Note: the PDK is modified. The flow below ran on IHP SG13G2 with a modified .lib file, in which the cells' delays, pin capacitances and power were randomly rescaled. The results are therefore not those of the original IHP SG13G2. The other PDK files (.lef, .gds, wire RC) are unchanged.

**config.mk**
```make
export PLATFORM = ihp-sg13g2
export DESIGN_NAME = hamming_secded_dec
export DESIGN_NICKNAME = d
export VERILOG_FILES = /design/src/rtl/hamming_secded_dec.sv
export SDC_FILE = /design/constraint.sdc
export NUM_CORES = 1
export LEC_CHECK = 0
export ABC_AREA = 1
export BUFFER_PORTS_ARGS = -buffer_cell sg13g2_buf_2
export CAP_MARGIN = 5
export CORE_ASPECT_RATIO = 0.5
export CORE_UTILIZATION = 50
export DETAILED_ROUTE_END_ITERATION = 16
export GPL_TIMING_DRIVEN = 0
export LIB_FILES = /design/modified/sg13g2_stdcell_typ_1p20V_25C.lib
export PLACE_DENSITY = 0.76
export SYNTH_ARGS = -nofsm -noshare
export SYNTH_HDL_FRONTEND = slang
export SYNTH_SLANG_ARGS = --single-unit
```
**constraint.sdc**
```tcl
create_clock -name clk -period 3.15 [get_ports clk]
set_clock_uncertainty 0.05 [all_clocks]
set_input_delay 0.1575 -clock clk [delete_from_list [all_inputs] [get_ports clk]]
set_output_delay 0.1575 -clock clk [all_outputs]
set_load 0.005 [all_outputs]
```
**src/rtl/hamming_secded_dec.sv**
```systemverilog
// Two-stage pipelined Hamming decoder with single-error correction and saturating error counters.
// Define HAMMING_SECDED_EN to add the overall parity bit for double-error detection.
module hamming_secded_dec #(
  parameter int R     = 4,
  parameter int CNT_W = 16,
  localparam int N    = (1 << R) - 1,
  localparam int K    = N - R,
`ifdef HAMMING_SECDED_EN
  localparam int CW   = N + 1
`else
  localparam int CW   = N
`endif
) (
  input  logic             clk,
  input  logic             rst_n,
  input  logic             in_valid,
  output logic             in_ready,
  input  logic [CW-1:0]    in_code,
  output logic             out_valid,
  input  logic             out_ready,
  output logic [K-1:0]     out_data,
  output logic [R-1:0]     out_syndrome,
  output logic             out_corrected,
  output logic             out_uncorrectable,
  input  logic             clr_cnt,
  output logic [CNT_W-1:0] cnt_corrected,
  output logic [CNT_W-1:0] cnt_uncorr
);

  function automatic logic [R-1:0] syndrome(input logic [N-1:0] c);
    logic [R-1:0] s;
    s = '0;
    for (int p = 1; p <= N; p++) begin
      if (c[p-1]) s = s ^ R'(p);
    end
    return s;
  endfunction

  // Data bits occupy every non-power-of-two position, lowest position first.
  function automatic logic [K-1:0] extract(input logic [N-1:0] c);
    logic [K-1:0] d;
    int j;
    d = '0;
    j = 0;
    for (int p = 1; p <= N; p++) begin
      if ((p & (p - 1)) != 0) begin
        d[j] = c[p-1];
        j++;
      end
    end
    return d;
  endfunction

  logic             s1_valid_q;
  logic [N-1:0]     s1_code_q;
  logic [R-1:0]     s1_syn_q;
  logic             s2_valid_q;
  logic [K-1:0]     data_q;
  logic [R-1:0]     syn_q;
  logic             corr_q;
  logic [CNT_W-1:0] cnt_corr_q;
  logic             s2_adv;
  logic             xfer;
  logic             flip_en;
  logic             corr_d;
  logic [N-1:0]     flip_mask;
  logic [K-1:0]     data_d;
`ifdef HAMMING_SECDED_EN
  logic             s1_par_q;
  logic             unc_q;
  logic             unc_d;
  logic [CNT_W-1:0] cnt_unc_q;
`endif

  assign s2_adv   = !s2_valid_q | out_ready;
  assign in_ready = !s1_valid_q | s2_adv;
  assign xfer     = s2_valid_q & out_ready;

  always_ff @(posedge clk or negedge rst_n) begin
    if (!rst_n) begin
      s1_valid_q <= 1'b0;
      s1_code_q  <= '0;
      s1_syn_q   <= '0;
`ifdef HAMMING_SECDED_EN
      s1_par_q   <= 1'b0;
`endif
    end else begin
      if (in_ready) s1_valid_q <= in_valid;
      if (in_ready && in_valid) begin
        s1_code_q <= in_code[N-1:0];
        s1_syn_q  <= syndrome(in_code[N-1:0]);
`ifdef HAMMING_SECDED_EN
        s1_par_q  <= ^in_code;
`endif
      end
    end
  end

  always_comb begin
    flip_mask = '0;
`ifdef HAMMING_SECDED_EN
    // Odd overall parity means a single error; syn=0 then points at the overall bit itself.
    corr_d  = s1_par_q;
    unc_d   = !s1_par_q && (s1_syn_q != '0);
    flip_en = s1_par_q && (s1_syn_q != '0);
`else
    corr_d  = (s1_syn_q != '0);
    flip_en = corr_d;
`endif
    for (int p = 1; p <= N; p++) begin
      flip_mask[p-1] = flip_en && (s1_syn_q == R'(p));
    end
    data_d = extract(s1_code_q ^ flip_mask);
  end

  always_ff @(posedge clk or negedge rst_n) begin
    if (!rst_n) begin
      s2_valid_q <= 1'b0;
      data_q     <= '0;
      syn_q      <= '0;
      corr_q     <= 1'b0;
`ifdef HAMMING_SECDED_EN
      unc_q      <= 1'b0;
`endif
    end else if (s2_adv) begin
      s2_valid_q <= s1_valid_q;
      if (s1_valid_q) begin
        data_q <= data_d;
        syn_q  <= s1_syn_q;
        corr_q <= corr_d;
`ifdef HAMMING_SECDED_EN
        unc_q  <= unc_d;
`endif
      end
    end
  end

  always_ff @(posedge clk or negedge rst_n) begin
    if (!rst_n) begin
      cnt_corr_q <= '0;
`ifdef HAMMING_SECDED_EN
      cnt_unc_q  <= '0;
`endif
    end else if (clr_cnt) begin
      cnt_corr_q <= '0;
`ifdef HAMMING_SECDED_EN
      cnt_unc_q  <= '0;
`endif
    end else begin
      if (xfer && corr_q && (cnt_corr_q != '1)) cnt_corr_q <= cnt_corr_q + 1'b1;
`ifdef HAMMING_SECDED_EN
      if (xfer && unc_q && (cnt_unc_q != '1)) cnt_unc_q <= cnt_unc_q + 1'b1;
`endif
    end
  end

  assign out_valid     = s2_valid_q;
  assign out_data      = data_q;
  assign out_syndrome  = syn_q;
  assign out_corrected = corr_q;
  assign cnt_corrected = cnt_corr_q;
`ifdef HAMMING_SECDED_EN
  assign out_uncorrectable = unc_q;
  assign cnt_uncorr        = cnt_unc_q;
`else
  assign out_uncorrectable = 1'b0;
  assign cnt_uncorr        = '0;
`endif

endmodule

```
**ihp-sg13g2_excerpts/config.mk**
```make
# Excerpt of ihp-sg13g2/config.mk
# A value set with ?= is a default, which the design's own settings replace.
export DONT_USE_CELLS += \
sg13g2_lgcp_1 \
sg13g2_sighold \
sg13g2_slgcp_1 \
sg13g2_dfrbp_2
export MIN_ROUTING_LAYER    ?= Metal2
export MAX_ROUTING_LAYER    ?= Metal5
```
**ihp-sg13g2_excerpts/tech.lef**
```lef
# Excerpt of ihp-sg13g2/lef/sg13g2_tech.lef
LAYER Metal1
  TYPE ROUTING ;
  DIRECTION HORIZONTAL ;
  PITCH 0.42 ;
  WIDTH 0.16 ;
END Metal1
LAYER Metal2
  TYPE ROUTING ;
  DIRECTION VERTICAL ;
  PITCH 0.48 ;
  WIDTH 0.20 ;
END Metal2
LAYER Metal3
  TYPE ROUTING ;
  DIRECTION HORIZONTAL ;
  PITCH 0.42 ;
  WIDTH 0.20 ;
END Metal3
LAYER Metal4
  TYPE ROUTING ;
  DIRECTION VERTICAL ;
  PITCH 0.48 ;
  WIDTH 0.20 ;
END Metal4
LAYER Metal5
  TYPE ROUTING ;
  DIRECTION HORIZONTAL ;
  PITCH 0.42 ;
  WIDTH 0.20 ;
END Metal5
# Excerpt of ihp-sg13g2/lef/sg13g2_stdcell.lef
SITE CoreSite
  CLASS CORE ;
  SIZE 0.48 BY 3.78 ;
END CoreSite
```
**ihp-sg13g2_excerpts/setRC.tcl**
```tcl
# Excerpt of ihp-sg13g2/setRC.tcl
# kohm/um and pF/um, for estimates until the routed wires are extracted.
set_layer_rc -layer Metal2 -resistance 2.53519E-03 -capacitance 1.69121E-04
set_layer_rc -layer Metal3 -resistance 1.54329E-03 -capacitance 1.82832E-04
set_layer_rc -layer Metal4 -resistance 6.31424E-04 -capacitance 1.66454E-04
set_layer_rc -layer Metal5 -resistance 6.84051E-04 -capacitance 8.57431E-05
set_wire_rc -signal -resistance 2.07259E-03 -capacitance 1.73072E-04
set_wire_rc -clock -resistance 2.48603E-03 -capacitance 1.44812E-04
```
**ihp-sg13g2_excerpts/modified/cells.lib**
```liberty
/* modified .lib (not the original values) */
/* Excerpt of the modified library that the flow read. Cells: for some kinds of gate, the type with
   the most total area after synthesis of the first run. Some cells of the worst setup path after
   layout of the first run are included. Some of that path's arcs have their delay table, with only
   the index points near the path's slews and loads. The other tables are samples, cut to their
   first index points. Everything else is left out. */
/* /design/modified/sg13g2_stdcell_typ_1p20V_25C.lib (modified) */
library (sg13g2_stdcell_typ_1p20V_25C) {
  delay_model : table_lookup;
  capacitive_load_unit (1,pf);
  leakage_power_unit : "1pW";
  time_unit : "1ns";
  voltage_unit : "1V";
  nom_voltage : 1.2;
  power_lut_template (POWER_7x7ds1) {
    variable_1 : input_transition_time;
    variable_2 : total_output_net_capacitance;
  }
  lu_table_template (TIMING_DELAY_7x7ds1) {
    variable_1 : input_net_transition;
    variable_2 : total_output_net_capacitance;
  }
  power_lut_template (passive_POWER_7x1ds1) {
    variable_1 : input_transition_time;
  }
  cell (sg13g2_a21oi_1) {
    area : 9.072;
    cell_leakage_power : 76.6996;
    pin (Y) {
      direction : "output";
      function : "!((A1*A2)+B1)";
      max_capacitance : 0.3;
      timing () {
        related_pin : "A1";
        timing_sense : negative_unate;
        timing_type : combinational;
        cell_rise (TIMING_DELAY_7x7ds1) {
          index_1 ("0.0186, 0.0966");
          index_2 ("0.001, 0.0234");
          values ( \
            "0.0731799, 0.278777", \
            "0.113331, 0.329413" \
          );
        }
      }
    }
    pin (A1) {
      direction : "input";
      capacitance : 0.00262211;
      rise_capacitance : 0.00259775;
      fall_capacitance : 0.00264647;
    }
    pin (A2) {
      direction : "input";
      capacitance : 0.00265306;
      rise_capacitance : 0.00269336;
      fall_capacitance : 0.00261275;
    }
    pin (B1) {
      direction : "input";
      capacitance : 0.00250411;
      rise_capacitance : 0.00256546;
      fall_capacitance : 0.00244278;
    }
  }
  cell (sg13g2_and2_1) {
    area : 9.072;
    cell_leakage_power : 134.858;
    pin (X) {
      direction : "output";
      function : "(A*B)";
      max_capacitance : 0.3;
      timing () {
        related_pin : "A";
        timing_sense : positive_unate;
        timing_type : combinational;
        cell_rise (TIMING_DELAY_7x7ds1) {
          index_1 ("0.0186, 0.0966");
          index_2 ("0.001, 0.0234");
          values ( \
            "0.0676235, 0.137784", \
            "0.100457, 0.17161" \
          );
        }
      }
    }
    pin (A) {
      direction : "input";
      capacitance : 0.00310192;
      rise_capacitance : 0.00310413;
      fall_capacitance : 0.0030997;
    }
    pin (B) {
      direction : "input";
      capacitance : 0.00309407;
      rise_capacitance : 0.00315919;
      fall_capacitance : 0.00302894;
    }
  }
  cell (sg13g2_buf_1) {
    area : 7.2576;
    cell_leakage_power : 78.3251;
    pin (X) {
      direction : "output";
      function : "A";
      max_capacitance : 0.3;
      timing () {
        related_pin : "A";
        timing_sense : positive_unate;
        timing_type : combinational;
        cell_fall (TIMING_DELAY_7x7ds1) {
          index_1 ("0.0186, 0.0966");
          index_2 ("0.039, 0.0648");
          values ( \
            "0.178468, 0.25021", \
            "0.221356, 0.293156" \
          );
        }
      }
    }
    pin (A) {
      direction : "input";
      capacitance : 0.00210495;
      rise_capacitance : 0.00213224;
      fall_capacitance : 0.00207767;
    }
  }
  cell (sg13g2_dfrbpq_1) {
    area : 48.9888;
    cell_leakage_power : 311.415;
    pin (Q) {
      direction : "output";
      function : "IQ";
      max_capacitance : 0.3;
      timing () {
        related_pin : "CLK";
        timing_sense : non_unate;
        timing_type : rising_edge;
        cell_rise (TIMING_DELAY_7x7ds1) {
          index_1 ("0.0186, 0.0966, 0.174");
          index_2 ("0.001, 0.0234, 0.039");
          values ( \
            "0.234468, 0.332334, 0.397308", \
            "0.290824, 0.389553, 0.454701", \
            "0.329328, 0.427875, 0.493007" \
          );
        }
      }
    }
    pin (CLK) {
      direction : "input";
      capacitance : 0.00238192;
      rise_capacitance : 0.00255364;
      fall_capacitance : 0.00218159;
      internal_power () {
        rise_power (passive_POWER_7x1ds1) {
          index_1 ("0.0186, 0.0966");
          values ( \
            "0.00839557, 0.00810198" \
          );
        }
      }
    }
    pin (D) {
      direction : "input";
      capacitance : 0.00122087;
      rise_capacitance : 0.0012122;
      fall_capacitance : 0.00122956;
    }
    pin (RESET_B) {
      direction : "input";
      capacitance : 0.00437453;
      rise_capacitance : 0.00438307;
      fall_capacitance : 0.00436741;
    }
    ff (IQ,IQN) {
      clear : "RESET_B'";
      clocked_on : "CLK";
      next_state : "D";
    }
  }
  cell (sg13g2_inv_1) {
    area : 5.4432;
    cell_leakage_power : 33.3917;
    pin (Y) {
      direction : "output";
      function : "!(A)";
      max_capacitance : 0.3;
      timing () {
        related_pin : "A";
        timing_sense : negative_unate;
        timing_type : combinational;
        cell_rise (TIMING_DELAY_7x7ds1) {
          index_1 ("0.0186, 0.0966");
          index_2 ("0.001, 0.0234");
          values ( \
            "0.0351656, 0.145174", \
            "0.0681151, 0.217818" \
          );
        }
      }
    }
    pin (A) {
      direction : "input";
      capacitance : 0.0026954;
      rise_capacitance : 0.00274405;
      fall_capacitance : 0.00264677;
    }
  }
  cell (sg13g2_mux2_1) {
    area : 18.144;
    cell_leakage_power : 187.218;
    pin (X) {
      direction : "output";
      function : "(!S*A0)+(S*A1)";
      max_capacitance : 0.3;
      timing () {
        related_pin : "A0";
        timing_sense : positive_unate;
        timing_type : combinational;
        cell_rise (TIMING_DELAY_7x7ds1) {
          index_1 ("0.0186, 0.0966, 0.174");
          index_2 ("0.001, 0.0234");
          values ( \
            "0.135307, 0.256255", \
            "0.196129, 0.317647", \
            "0.237519, 0.360566" \
          );
        }
      }
    }
    pin (A0) {
      direction : "input";
      capacitance : 0.00333666;
      rise_capacitance : 0.00338761;
      fall_capacitance : 0.0032857;
    }
    pin (A1) {
      direction : "input";
      capacitance : 0.00346153;
      rise_capacitance : 0.00351228;
      fall_capacitance : 0.00341078;
    }
    pin (S) {
      direction : "input";
      capacitance : 0.00606037;
      rise_capacitance : 0.00611591;
      fall_capacitance : 0.00600484;
    }
  }
  cell (sg13g2_nand2_1) {
    area : 7.2576;
    cell_leakage_power : 65.8089;
    pin (Y) {
      direction : "output";
      function : "!(A*B)";
      max_capacitance : 0.3;
    }
    pin (A) {
      direction : "input";
      capacitance : 0.00271277;
      rise_capacitance : 0.00275198;
      fall_capacitance : 0.00267357;
    }
    pin (B) {
      direction : "input";
      capacitance : 0.00279943;
      rise_capacitance : 0.00291027;
      fall_capacitance : 0.00268859;
    }
  }
  cell (sg13g2_nand2_2) {
    area : 10.8864;
    pin (Y) {
      direction : "output";
      function : "!(A*B)";
      max_capacitance : 0.6;
      timing () {
        related_pin : "A";
        timing_sense : negative_unate;
        timing_type : combinational;
        cell_fall (TIMING_DELAY_7x7ds1) {
          index_1 ("0.0966, 0.174, 0.3294, 0.6408");
          index_2 ("0.001, 0.0468");
          values ( \
            "0.0871089, 0.304094", \
            "0.108222, 0.368459", \
            "0.136641, 0.469726", \
            "0.17782, 0.620648" \
          );
        }
      }
    }
    pin (A) {
      direction : "input";
      capacitance : 0.00525612;
      rise_capacitance : 0.00534317;
      fall_capacitance : 0.00516909;
    }
    pin (B) {
      direction : "input";
      capacitance : 0.00537034;
      rise_capacitance : 0.00559517;
      fall_capacitance : 0.00514551;
    }
  }
  cell (sg13g2_nor2_1) {
    area : 7.2576;
    cell_leakage_power : 84.582;
    pin (Y) {
      direction : "output";
      function : "!(A+B)";
      max_capacitance : 0.3;
      timing () {
        related_pin : "A";
        timing_sense : negative_unate;
        timing_type : combinational;
        cell_fall (TIMING_DELAY_7x7ds1) {
          index_1 ("0.0186, 0.0966, 0.174, 0.3294");
          index_2 ("0.001, 0.0234");
          values ( \
            "0.0266558, 0.0812591", \
            "0.0545229, 0.130642", \
            "0.0705037, 0.168164", \
            "0.0918922, 0.224773" \
          );
        }
      }
    }
    pin (A) {
      direction : "input";
      capacitance : 0.00352719;
      rise_capacitance : 0.00349413;
      fall_capacitance : 0.00356025;
    }
    pin (B) {
      direction : "input";
      capacitance : 0.00338611;
      rise_capacitance : 0.00347161;
      fall_capacitance : 0.00330059;
    }
  }
  cell (sg13g2_nor2b_2) {
    area : 12.7008;
    pin (Y) {
      direction : "output";
      function : "!(A+!B_N)";
      max_capacitance : 0.6;
      timing () {
        related_pin : "A";
        timing_sense : negative_unate;
        timing_type : combinational;
        cell_fall (TIMING_DELAY_7x7ds1) {
          index_1 ("0.0186, 0.0966, 0.174");
          index_2 ("0.001, 0.0468, 0.078");
          values ( \
            "0.0212553, 0.0807846, 0.119028", \
            "0.0416532, 0.129757, 0.171112", \
            "0.0523866, 0.166584, 0.214913" \
          );
        }
      }
    }
    pin (A) {
      direction : "input";
      capacitance : 0.00657911;
      rise_capacitance : 0.00676046;
      fall_capacitance : 0.00639778;
    }
    pin (B_N) {
      direction : "input";
      capacitance : 0.00310935;
      rise_capacitance : 0.00316102;
      fall_capacitance : 0.00305767;
    }
  }
  cell (sg13g2_nor4_2) {
    area : 21.7728;
    pin (Y) {
      direction : "output";
      function : "!(A+B+C+D)";
      max_capacitance : 0.6;
      timing () {
        related_pin : "C";
        timing_sense : negative_unate;
        timing_type : combinational;
        cell_rise (TIMING_DELAY_7x7ds1) {
          index_1 ("0.0186, 0.0966, 0.174, 0.3294");
          index_2 ("0.001, 0.0468, 0.078");
          values ( \
            "0.096979, 0.388496, 0.584005", \
            "0.122075, 0.416187, 0.612287", \
            "0.138945, 0.441932, 0.638285", \
            "0.163141, 0.494099, 0.692296" \
          );
        }
      }
    }
    pin (A) {
      direction : "input";
      capacitance : 0.0066803;
      rise_capacitance : 0.00660313;
      fall_capacitance : 0.00675746;
    }
    pin (B) {
      direction : "input";
      capacitance : 0.00663191;
      rise_capacitance : 0.00661178;
      fall_capacitance : 0.00665202;
    }
    pin (C) {
      direction : "input";
      capacitance : 0.00657959;
      rise_capacitance : 0.00661217;
      fall_capacitance : 0.00654701;
    }
    pin (D) {
      direction : "input";
      capacitance : 0.00641941;
      rise_capacitance : 0.00663367;
      fall_capacitance : 0.00620514;
    }
  }
  cell (sg13g2_o21ai_1) {
    area : 9.072;
    cell_leakage_power : 70.9184;
    pin (Y) {
      direction : "output";
      function : "!((A1+A2)*B1)";
      max_capacitance : 0.3;
      timing () {
        related_pin : "A1";
        timing_sense : negative_unate;
        timing_type : combinational;
        cell_rise (TIMING_DELAY_7x7ds1) {
          index_1 ("0.0186, 0.0966, 0.174");
          index_2 ("0.001, 0.0234");
          values ( \
            "0.0735256, 0.24599", \
            "0.104883, 0.281635", \
            "0.125272, 0.312142" \
          );
        }
      }
      internal_power () {
        related_pin : "B1";
        rise_power (POWER_7x7ds1) {
          index_1 ("0.0186, 0.0966, 0.174");
          index_2 ("0.001, 0.0234");
          values ( \
            "0.00117378, 0.00152972", \
            "0.00106748, 0.00136613", \
            "0.00117025, 0.00126587" \
          );
        }
      }
    }
    pin (A1) {
      direction : "input";
      capacitance : 0.00286582;
      rise_capacitance : 0.00294455;
      fall_capacitance : 0.00278708;
    }
    pin (A2) {
      direction : "input";
      capacitance : 0.00283951;
      rise_capacitance : 0.00299841;
      fall_capacitance : 0.00268061;
    }
    pin (B1) {
      direction : "input";
      capacitance : 0.00272819;
      rise_capacitance : 0.00280468;
      fall_capacitance : 0.00265169;
    }
  }
  cell (sg13g2_tielo) {
    area : 7.2576;
    cell_leakage_power : 35.2873;
    pin (L_LO) {
      direction : "output";
      function : "0";
    }
  }
  cell (sg13g2_xnor2_1) {
    area : 14.5152;
    cell_leakage_power : 101.279;
    pin (Y) {
      direction : "output";
      function : "!(A^B)";
      max_capacitance : 0.3;
      timing () {
        related_pin : "A";
        timing_sense : non_unate;
        timing_type : combinational;
        cell_rise (TIMING_DELAY_7x7ds1) {
          index_1 ("0.0186, 0.0966, 0.174");
          index_2 ("0.001, 0.0234");
          values ( \
            "0.0652753, 0.223698", \
            "0.0983254, 0.2623", \
            "0.118857, 0.29564" \
          );
        }
      }
      internal_power () {
        related_pin : "B";
        rise_power (POWER_7x7ds1) {
          index_1 ("0.0186, 0.0966, 0.174");
          index_2 ("0.001, 0.0234, 0.039");
          values ( \
            "0.00676146, 0.00673336, 0.00657996", \
            "0.00647485, 0.00660885, 0.00657629", \
            "0.00647959, 0.0066207, 0.00657396" \
          );
        }
      }
    }
    pin (A) {
      direction : "input";
      capacitance : 0.00624019;
      rise_capacitance : 0.00627703;
      fall_capacitance : 0.00620335;
    }
    pin (B) {
      direction : "input";
      capacitance : 0.00564802;
      rise_capacitance : 0.00567167;
      fall_capacitance : 0.00562438;
    }
  }
}
```
(results with the modified .lib)
# --- The excerpt's cells in the synthesized netlist of the first run ---
synth_cells_by_type:
  columns: ["cell", "count", "total_area_um2"]
  rows:
  - ["dfrbpq_1", 49, 2400.5]
  - ["xnor2_1", 30, 435.5]
  - ["o21ai_1", 26, 235.9]
  - ["nor2_1", 31, 225.0]
  - ["mux2_1", 11, 199.6]
  - ["buf_1", 25, 181.4]
  - ["nand2_1", 24, 174.2]
  - ["inv_1", 26, 141.5]
  - ["a21oi_1", 13, 117.9]
  - ["nor4_2", 3, 65.3]
  - ["nand2_2", 5, 54.4]
  - ["nor2b_2", 2, 25.4]
  - ["and2_1", 1, 9.1]
  - ["tielo", 1, 7.3]
  - ["other types (12)", 59, 609.6]
  - ["all cells", 306, 4882.5]

# --- Slew, load and delay along the final worst setup path of the first run ---
# With extracted wires. A load is pins plus wire; the timer also models wire resistance, so a delay can differ from the table's value at that load.
layout_launch:
  path_kind: "flip-flop to flip-flop"
  launch_clock_arrival_ns: 0.2186
layout_arcs:
  columns: ["cell", "arc", "edge_in_out", "input_wire_delay_ns", "in_slew_ns", "fanout", "load_pF", "cell_delay_ns", "out_arrival_ns"]
  rows:
  - ["dfrbpq_1", "CLK->Q", "rise->rise", 0.0000, 0.0374, 6, 0.0278, 0.3644, 0.5830]
  - ["nand2_2", "B->Y", "rise->fall", 0.0003, 0.1780, 3, 0.0171, 0.2104, 0.7937]
  - ["nor4_2", "C->Y", "fall->rise", 0.0001, 0.1403, 4, 0.0166, 0.2337, 1.0276]
  - ["nand2_2", "A->Y", "rise->fall", 0.0002, 0.2118, 2, 0.0115, 0.1786, 1.2063]
  - ["nor4_2", "A->Y", "fall->rise", 0.0001, 0.1321, 5, 0.0236, 0.2973, 1.5037]
  - ["nand2_2", "A->Y", "rise->fall", 0.0005, 0.2660, 2, 0.0111, 0.1918, 1.6960]
  - ["nor4_2", "D->Y", "fall->rise", 0.0001, 0.1434, 2, 0.0101, 0.1629, 1.8590]
  - ["nand2_2", "A->Y", "rise->fall", 0.0001, 0.1630, 1, 0.0075, 0.1412, 2.0002]
  - ["nor3_2", "C->Y", "fall->rise", 0.0001, 0.1021, 2, 0.0124, 0.1314, 2.1317]
  - ["nor2b_2", "A->Y", "rise->fall", 0.0001, 0.1264, 7, 0.0371, 0.1225, 2.2543]
  - ["buf_2", "A->X", "fall->fall", 0.0003, 0.0968, 3, 0.0217, 0.1572, 2.4118]
  - ["buf_1", "A->X", "fall->fall", 0.0002, 0.0582, 8, 0.0442, 0.2144, 2.6263]
  - ["nor3_1", "C->Y", "fall->rise", 0.0009, 0.1770, 1, 0.0064, 0.1585, 2.7858]
  - ["nor2_1", "A->Y", "rise->fall", 0.0001, 0.1433, 1, 0.0015, 0.0663, 2.8522]
layout_path_end:
  t_arrival_ns: 2.8522
  required_ns: 3.1449
  slack_ns: 0.2928

(results with the modified .lib)
==> results of run 1 <==
[what timing repair did]
action,4_1_cts,5_1_grt
gates resized for setup,0,1
setup endpoints to repair,0,8
setup buffers,0,5
endpoints found under the hold margin,0,0
[cell usage in the layout (no fill, tap or decap)]
cell type / instances
inv_1: 26
tielo: 17
nor3_2: 1
a22oi_1: 1
buf_8: 10
nand4_1: 1
buf_1: 46
and2_1: 1
nand2_1: 24
nor2b_1: 15
dfrbpq_1: 49
inv_2: 1
xnor2_1: 30
nor2_1: 31
buf_2: 62
nor2b_2: 2
nor4_1: 5
nor3_1: 22
o21ai_1: 26
mux2_1: 11
nand2_2: 5
a21oi_1: 13
nor4_2: 3
xor2_1: 7
nand3_1: 3
nand3b_1: 1
[critical path: stages (launching register included)]
cell	delay (ns)
dfrbpq_1	0.36
nand2_2	0.21
nor4_2	0.23
nand2_2	0.18
nor4_2	0.30
nand2_2	0.19
nor4_2	0.16
nand2_2	0.14
nor3_2	0.13
nor2b_2	0.12
buf_2	0.16
buf_1	0.21
nor3_1	0.16
nor2_1	0.07
[layer usage]
layer | track usage [%] | up-vias | wire length (um)
Metal1 | - | 1211 | -
Metal4 | 0 | 0 | 107
Metal3 | 10.8 | 23 | 4070
Metal5 | 0 | - | 0
Metal2 | 18.4 | 973 | 4970
[path summary, 6_finish.rpt]
check / start / end / slack (ns)
min: out_ready / out_valid$_DFFE_PN0P_ / 0.09
max in group asynchronous: rst_n / out_syndrome[2]$_DFFE_PN0P_ / 1.85
min reg2reg: out_syndrome[0]$_DFFE_PN0P_ / out_syndrome[0]$_DFFE_PN0P_ / 0.39
min in group asynchronous: rst_n / cnt_corrected[7]$_DFFE_PN0P_ / 0.30
max reg2reg: cnt_corrected[0]$_DFFE_PN0P_ / cnt_corrected[8]$_DFFE_PN0P_ / 0.29
max: cnt_corrected[0]$_DFFE_PN0P_ / cnt_corrected[8]$_DFFE_PN0P_ / 0.29
[Yosys cell counts, types with 7 or more instances]
| cell type | n | share of area, % |
|---|---|---|
| a21oi_1 | 13 | 2.4 |
| nor2b_1 | 15 | 2.8 |
| xor2_1 | 7 | 2.1 |
| buf_1 | 25 | 3.7 |
| nor2_1 | 31 | 4.6 |
| nor3_1 | 22 | 4.1 |
| inv_1 | 26 | 2.9 |
| o21ai_1 | 26 | 4.8 |
| dfrbpq_1 | 49 | 49 |
| mux2_1 | 11 | 4.1 |
| nand2_1 | 24 | 3.6 |
| xnor2_1 | 30 | 8.9 |
[registers in the layout (all words and copies together), names as in the netlist]
register / flops
cnt_corrected: 16
s1_valid_q: 1
s1_code_q: 11
out_syndrome: 4
out_data: 11
out_corrected: 1
out_valid: 1
s1_syn_q: 4
[area by class of cell]
type                       count  area (um2)
timing repair buffer          75         642
tie                           17         123
buffer                        27         214
fill                         494        3550
clock buffer                  16         276
multi-input combinational    202        2110
sequential                    49        2400
inverter                      27         149
[stage by stage]
stage | std cells | hold slack (ns) | util [%] | worst slack (ns)
4_1_cts | 408 | 0.0869 | 62.1 | 0.228
5_1_grt | 413 | 0.0891 | 62.5 | 0.0743
2_1_floorplan | 322 | 0.215 | - | 0.849
3_3_place_gp | 375 | 0.311 | 57.9 | 0.599
6_report | 413 | 0.0938 | 62.5 | 0.293
3_5_place_dp | 392 | 0.323 | 59.2 | 0.273
[kinds of logic after synthesis]
family / count (synthesis) / synth area share [%]
compound gates: 40 / 7.47
xor+xnor: 37 / 11.0
buf+inv: 54 / 7.43
flops: 49 / 49.2
mux: 11 / 4.09
other cells: 1 / 0.149
simple gates: 114 / 20.7
[power groups by stage]
stage,Sequential (mW),Clock [mW],Combinational [mW]
floorplan,0.838,0,0.195
detailed placement,0.850,0,0.331
finish,0.842,0.325,0.330
CTS,0.844,0.335,0.333
global route,0.857,0.358,0.377
global placement,0.845,0,0.315
==> results.toml, run 1 <==
[detailed_routing]
drc = 0
first_iter_violations = 97
num_vias = 2207
wl_per_cell_um = 22.2
first_pass_iters = 4
routed_wl_um = 9150
via_per_inst = 5.34
postRouteAntennaNets = 0

[yosys]
ys_seq_area_share_pct = 49.2
synth_seq_cells = 49
ys_types = 26
syn_inst = 306
synth_warnings = 1
syn_area_per_cell_um2 = 16.0
syn-cell-area_um2 = 4880
ys.flop_type = "dfrbpq_1"

[hold_path]
hold_path_class = "input pin to register"
whs_path_depth = 2

[timing]
fmax_mhz = 350
slew_violations = 0
hold_violations = 0
finalSetupTns_ns = 0
period_needed_ns = 2.86
setup_viol = 0
fin_crit_sh_pct = 90.7
max_slew_margin_pct = 85.8
drv_fanout = 0
rsz0062_at_grt = "false"
max_slew.worst_pin.slew_ns = 0.357

[clock_tree]
h-tree-depth = 3
root_buffer = "buf_8"
cts_max_path_buffers = 2
cts_made_buffers = 9
clk_pin_slew_ns = 0.04
clock_sinks = 49
hold_buffers = 0
worstSkewPairLatency_ns = 0.22
cts_tree = "done"

[setup_path]
crit_fanout = 8
crit_arrival_ns = 2.85
endpoint_kind = "register"
worst-setup-path-type = "register to register"
required_ns = 3.14
start_kind = "register"
r2r_cells = 13

[power_and_ir_drop]
swShare_pct = 27.3
vdd_ir_drop_max_mv = 4.05
p_int_mw = 1.09
pwr-share-comb_pct = 22.0
power_mw = 1.50
seqPwrFrac_pct = 56.2
power_density_nw_per_um2 = 253
p_leak_nw = 162
clockPowerShare_pct = 21.7
netSwitchingPower_mw = 0.409

[floorplan]
die_h_um = 105
tap_cells = 0
rows = 18
coreArea_um2 = 9470
die_w_um = 175
io_pins = 71
start_util_pct = 51.6
dieArea_um2 = 18300

[job]
cap_violations = 0

[placement]
gp_congestion = 0.561
dpl_cell_area_um2 = 5600
portBuffers = 53
dp_hpwl_um = 7260

[finish]
syn2layout_area_growth_pct = 21.2
final_cell_area_um2 = 5920
design.final.nets = 428
antenna_cells = 0
layout-drive-gt1-share_pct = 20.3

[status]
status = "completed"

[global_route]
grt_pass1_wl_um = 14800
grt_pass1_vias = 2350
grt_max_degree = 9
antenna_found_initial = 0
grtUsageTotal_pct = 7.03
grt_overflow = 0
(Power assumes the default switching activity.)
==> run 2, diff against run 1 <==
CORE_ASPECT_RATIO = default   (was 0.5)
(results with the modified .lib)
==> run 2 against run 1 <==
Sequential share of layout area rose by 0.57 points. Combinational power hardly changed. Sequential cell count is the same.
==> results.toml, run 2 (synthesized netlist as in run 1, its figures left out) <==
[status]
status = "completed"

[detailed_routing]
routed_wl_um = 9020
wl_per_cell_um = 21.9
num_vias = 2187
wl_metal3_um = 3550
wl_metal4_um = 161
via_per_inst = 5.31
postRouteAntennaNets = 0
first_pass_iters = 4
wl_metal2_um = 5310
drc = 0
first_iter_violations = 159

[setup_path]
crit_arrival_ns = 3.02
endpoint_kind = "register"
required_ns = 3.23
critPathCapture = "cnt_corrected[13]$_DFFE_PN0P_"
crit_fanout = 8
startpoint = "cnt_corrected[1]$_DFFE_PN0P_"
worst-setup-path-type = "register to register"
ff2ff_setup_slack_ns = 0.21
timing.rr.end = "cnt_corrected[13]$_DFFE_PN0P_"
r2r_cells = 14
worstReg2RegStart = "cnt_corrected[1]$_DFFE_PN0P_"
start_kind = "register"

[power_and_ir_drop]
p_leak_nw = 155
vdd_ir_drop_max_mv = 3.27
power_density_nw_per_um2 = 241

[hold_path]
hold_path_class = "input pin to register"

[placement]
place_ws_ns = 0.125
gp_congestion = 0.489
portBuffers = 53
dpl_cell_area_um2 = 5600
dp_hpwl_um = 7210
placed_cells = 391

[finish]
final_cell_area_um2 = 5840
largest_register_ffs = 16
final_common_cell = "buf_2"
final_cells = 412
antenna_cells = 0
fill_cells = 498
multi_input_area_um2 = 2110
design.final.nets = 427
syn2layout_area_growth_pct = 19.6
ff_latch_area_um2 = 2400
layout-drive-gt1-share_pct = 20.6
final_cell_mix = "buf_2 (62), dfrbpq_1 (48), buf_1 (44)"

[timing]
whs_ns = 0.0970
rsz0062_at_grt = "false"
finalSetupTns_ns = 0
max_slew_margin_pct = 86.0
layout_setup_ws_ns = 0.208
fmax_mhz = 340
slew_violations = 0
max_slew.worst_pin.slew_ns = 0.351
setup_viol = 0
drv_fanout = 0
hold_violations = 0
fin_crit_sh_pct = 93.4
period_needed_ns = 2.94

[floorplan]
dieArea_um2 = 17900
tap_cells = 0
start_util_pct = 52.5
rows = 25
io_pins = 71
die_w_um = 134
coreArea_um2 = 9300
die_h_um = 134

[clock_tree]
cts_max_path_buffers = 2
cts_tree = "done"
worstSkewPairLatency_ns = 0.30
h-tree-depth = 3
clock_sinks = 49
root_buffer = "buf_4"
clk_pin_slew_ns = 0.06
cts_made_buffers = 9

[global_route]
grt_pass1_vias = 2155
antenna_found_initial = 0
grt_pass1_wl_um = 14000
grt_max_degree = 9
grtUsageTotal_pct = 7.07
grt_overflow = 0

[job]
cap_violations = 0
## run 2: changes by cell type in the layout (fill, tap and decap cells not counted)
cell / change
buf_8: -9
dlygate4sd3_1: +1
dfrbpq_1: -1
buf_4: +9
dfrbpq_2: +1
buf_1: -2
## run 2: how the worst min path moves through the flow
stage	slack, ns	endpoint	start	cells after the start
2_1_floorplan	0.21	out_valid$_DFFE_PN0P_	out_ready	1
3_3_place_gp	0.31	out_valid$_DFFE_PN0P_	out_ready	2
3_5_place_dp	0.32	out_valid$_DFFE_PN0P_	out_ready	2
4_1_cts	0.09	s1_valid_q$_DFFE_PN0P_	in_valid	3
5_1_grt	0.09	s1_valid_q$_DFFE_PN0P_	in_valid	3
6_report	0.1	s1_valid_q$_DFFE_PN0P_	in_valid	3
## run 2: worst max-delay path, cell delays in order (launching register included)
cell	delay (ns)
dfrbpq_1	0.36
nand2_2	0.18
nor4_2	0.28
nand2_2	0.21
nor4_2	0.25
nand2_2	0.18
nor4_2	0.17
nand2_2	0.17
nor3_2	0.15
nor2b_2	0.13
nor2b_2	0.17
buf_8	0.15
buf_2	0.16
nor2b_1	0.07
nor2_1	0.06
## run 2: layer usage
| metal | global-route usage, % | up-vias | share of wire [%] |
|---|---|---|---|
| Metal1 | - | 1212 | - |
| Metal2 | 19.3 | 937 | 59 |
| Metal3 | 10.1 | 38 | 39 |
| Metal4 | 0 | 0 | 1.8 |
| Metal5 | 0 | - | 0 |
## run 2: cell type report
type	count	area share [%]
buffer	27	3.67
clock buffer	16	3.33
inverter	27	2.55
multi-input combinational	202	36.2
sequential	49	41.1
tie	17	2.11
timing repair buffer	74	11.0
## run 2: through the flow
stage	utilization [%]	power, mW
finish	62.8	1.41
global route	62.8	1.49
CTS	62.4	1.41
detailed placement	60.2	1.18
global placement	58.9	1.16
floorplan	-	1.03
## run 2: timing repair
action                                 4_1_cts  5_1_grt
endpoints found under the hold margin        1        0
setup endpoints to repair                    0        8
setup buffers                                0        4
resized for setup                            0        2
hold buffers                                 1        0
## run 2: where the power goes
| part | internal (mW) | switching [mW] |
|---|---|---|
| clock network | 0.104 | 0.134 |
| logic | 0.137 | 0.192 |
| registers | 0.770 | 0.0717 |
==> run 3, diff against run 2 <==
ABC_AREA = default   (was 1)
PLACE_DENSITY = 0.77   (was 0.76)
(results with the modified .lib)
==> run 3 against run 2 <==
Synthesized area is 6.9% lower. Wire length fell by 9.3%. Via count shrank 15%. Count of clock-buffer cells in the layout unchanged. Combinational power is 33% lower. Utilization rose by 0.32 points. Total power shrank 12%. Cell count decreased by 15%. Synthesized cell count decreased by 19%.
==> results.toml, run 3 <==
[clock_tree]
cts_tree = "done"
postCtsSetupRepairBufs = 0
clock_sinks = 49
worstSkewPairLatency_ns = 0.29
cts_max_path_buffers = 2
root_buffer = "buf_4"
h-tree-depth = 3
cts_made_buffers = 9
cts_resized = 0
hold_buffers = 0
clk_pin_slew_ns = 0.06

[job]
cap_violations = 0

[timing]
layout_setup_ws_ns = 0.884
setup_viol = 0
hold_violations = 0
max_slew.worst_pin.slew_ns = 0.372
slew_violations = 0
finalSetupTns_ns = 0
period_needed_ns = 2.27
rsz0062_at_grt = "false"
max_slew_margin_pct = 85.2
fmax_mhz = 441
fin_crit_sh_pct = 71.9
drv_fanout = 0

[yosys]
synth.most_common_cell = "dfrbpq_1"
ys_top_cells_by_area = "dfrbpq_1 (53%), xnor2_1 (8.9%), mux2_1 (6.4%)"
synth_top_area_share_pct = 52.8
ys_seq_area_share_pct = 52.8
ys_types = 27
syn_area_per_cell_um2 = 18.2
ys.flop_type = "dfrbpq_1"
synth_common_cells = "dfrbpq_1 (49), xnor2_1 (28), nand2_1 (27), buf_1 (23), o21ai_1 (17)"
syn-cell-area_um2 = 4540
syn_inst = 249
synth_top_cell_by_area = "dfrbpq_1"
synth_warnings = 1
synth_seq_cells = 49

[global_route]
grtUsageTotal_pct = 6.91
grt_overflow = 0
antenna_found_initial = 0
grt_max_degree = 9
grt_pass1_wl_um = 13100
grt_pass1_vias = 2006

[placement]
portBuffers = 52
dp_hpwl_um = 6690
gp_congestion = 0.524
place_ws_ns = 0.852

[detailed_routing]
routed_wl_um = 8190
via_per_inst = 5.35
postRouteAntennaNets = 0
num_vias = 1866
wl_metal2_um = 4640
wl_metal3_um = 3400
drc = 0
wl_metal4_um = 146
first_pass_iters = 4
wl_per_cell_um = 23.5
first_iter_violations = 93

[finish]
largest_register_ffs = 16
layout-drive-gt1-share_pct = 21.2
syn2layout_area_growth_pct = 19.8
antenna_cells = 0
design.final.nets = 364
final_core_util_pct = 63.1
final_common_cell = "buf_2"
final_cell_mix = "buf_2 (60), dfrbpq_1 (49), buf_1 (39)"

[power_and_ir_drop]
vdd_ir_drop_max_mv = 2.63
power_density_nw_per_um2 = 229
p_leak_nw = 141

[setup_path]
required_ns = 3.21
critical-path-max-stage-delay_ns = 0.37
crit_fanout = 8
endpoint_kind = "register"
worst-setup-path-type = "register to register"
cp_common_cell = "buf_1"
crit_arrival_ns = 2.33
crit_slowest_cell = "mux2_1"
crit_chain = "nand3b_1, nand2_1, buf_2, buf_1, buf_8, buf_1, mux2_1"
start_kind = "register"

[floorplan]
start_util_pct = 52.7
die_w_um = 130
dieArea_um2 = 17000
die_h_um = 130
tap_cells = 0
coreArea_um2 = 8620
rows = 24
io_pins = 71

[hold_path]
hold_path_class = "input pin to register"

[status]
status = "completed"
run 3: worst paths after layout:
| kind | from | to | slack [ns] | cells after the start |
|---|---|---|---|---|
| max | out_valid$_DFFE_PN0P_ | s1_code_q[9]$_DFFE_PN0P_ | 0.88 | 7 |
| min | in_valid | s1_valid_q$_DFFE_PN0P_ | 0.07 | 2 |
| max reg2reg | out_valid$_DFFE_PN0P_ | s1_code_q[9]$_DFFE_PN0P_ | 0.88 | 7 |
| min reg2reg | out_data[9]$_DFFE_PN0P_ | out_data[9]$_DFFE_PN0P_ | 0.39 | 2 |
| max in group asynchronous | rst_n | s1_code_q[11]$_DFFE_PN0P_ | 2.18 | 4 |
| min in group asynchronous | rst_n | cnt_corrected[3]$_DFFE_PN0P_ | 0.30 | 2 |
run 3: final cells by class:
cell class,instances,area [um2]
Clock buffer,16,194
Buffer,26,214
Inverter,5,27.2
Multi-Input combinational cell,168,1890
Sequential cell,49,2400
Fill cell,460,3180
Tie cell,17,123
Timing Repair Buffer,68,588
run 3: routing by layer:
layer	up-vias	share of wire (%)	global-route usage, %
Metal4	0	1.8	0
Metal2	813	57	18.9
Metal5	-	0	0
Metal3	24	41	9.94
Metal1	1029	-	-
run 3: critical path: cells and delay by family (launching register included):
family	cells	cell delay, ns
AND/OR/NAND/NOR	2	0.45
buffers and inverters	4	0.87
flip-flops	1	0.36
multiplexers	1	0.37
run 3: power by group:
group | switching [mW] | total, mW | internal (mW)
Combinational | 0.112 | 0.220 | 0.108
Clock | 0.124 | 0.228 | 0.104
Sequential | 0.0570 | 0.796 | 0.739
run 3: logic make-up (layout without fill, tap and decap cells):
family	Yosys count	count (layout)	synth area share [%]
buffers and inverters	31	115	5.31
multiplexers	16	16	6.39
AO/OA/AOI/OAI	26	26	5.19
AND/OR/NAND/NOR	83	83	16.4
XOR/XNOR	43	43	13.7
flip-flops	49	49	52.8
other	1	17	0.160
run 3: through the flow:
stage	power, mW	hold slack, ns	instance area, um2	std cells
after CTS	1.26	0.0499	5440	349
after floorplan	0.922	0.253	4660	265
final	1.24	0.0663	5440	349
after global placement	1.02	0.366	5130	317
after detailed placement	1.03	0.373	5250	333
after global routing	1.32	0.0325	5440	349
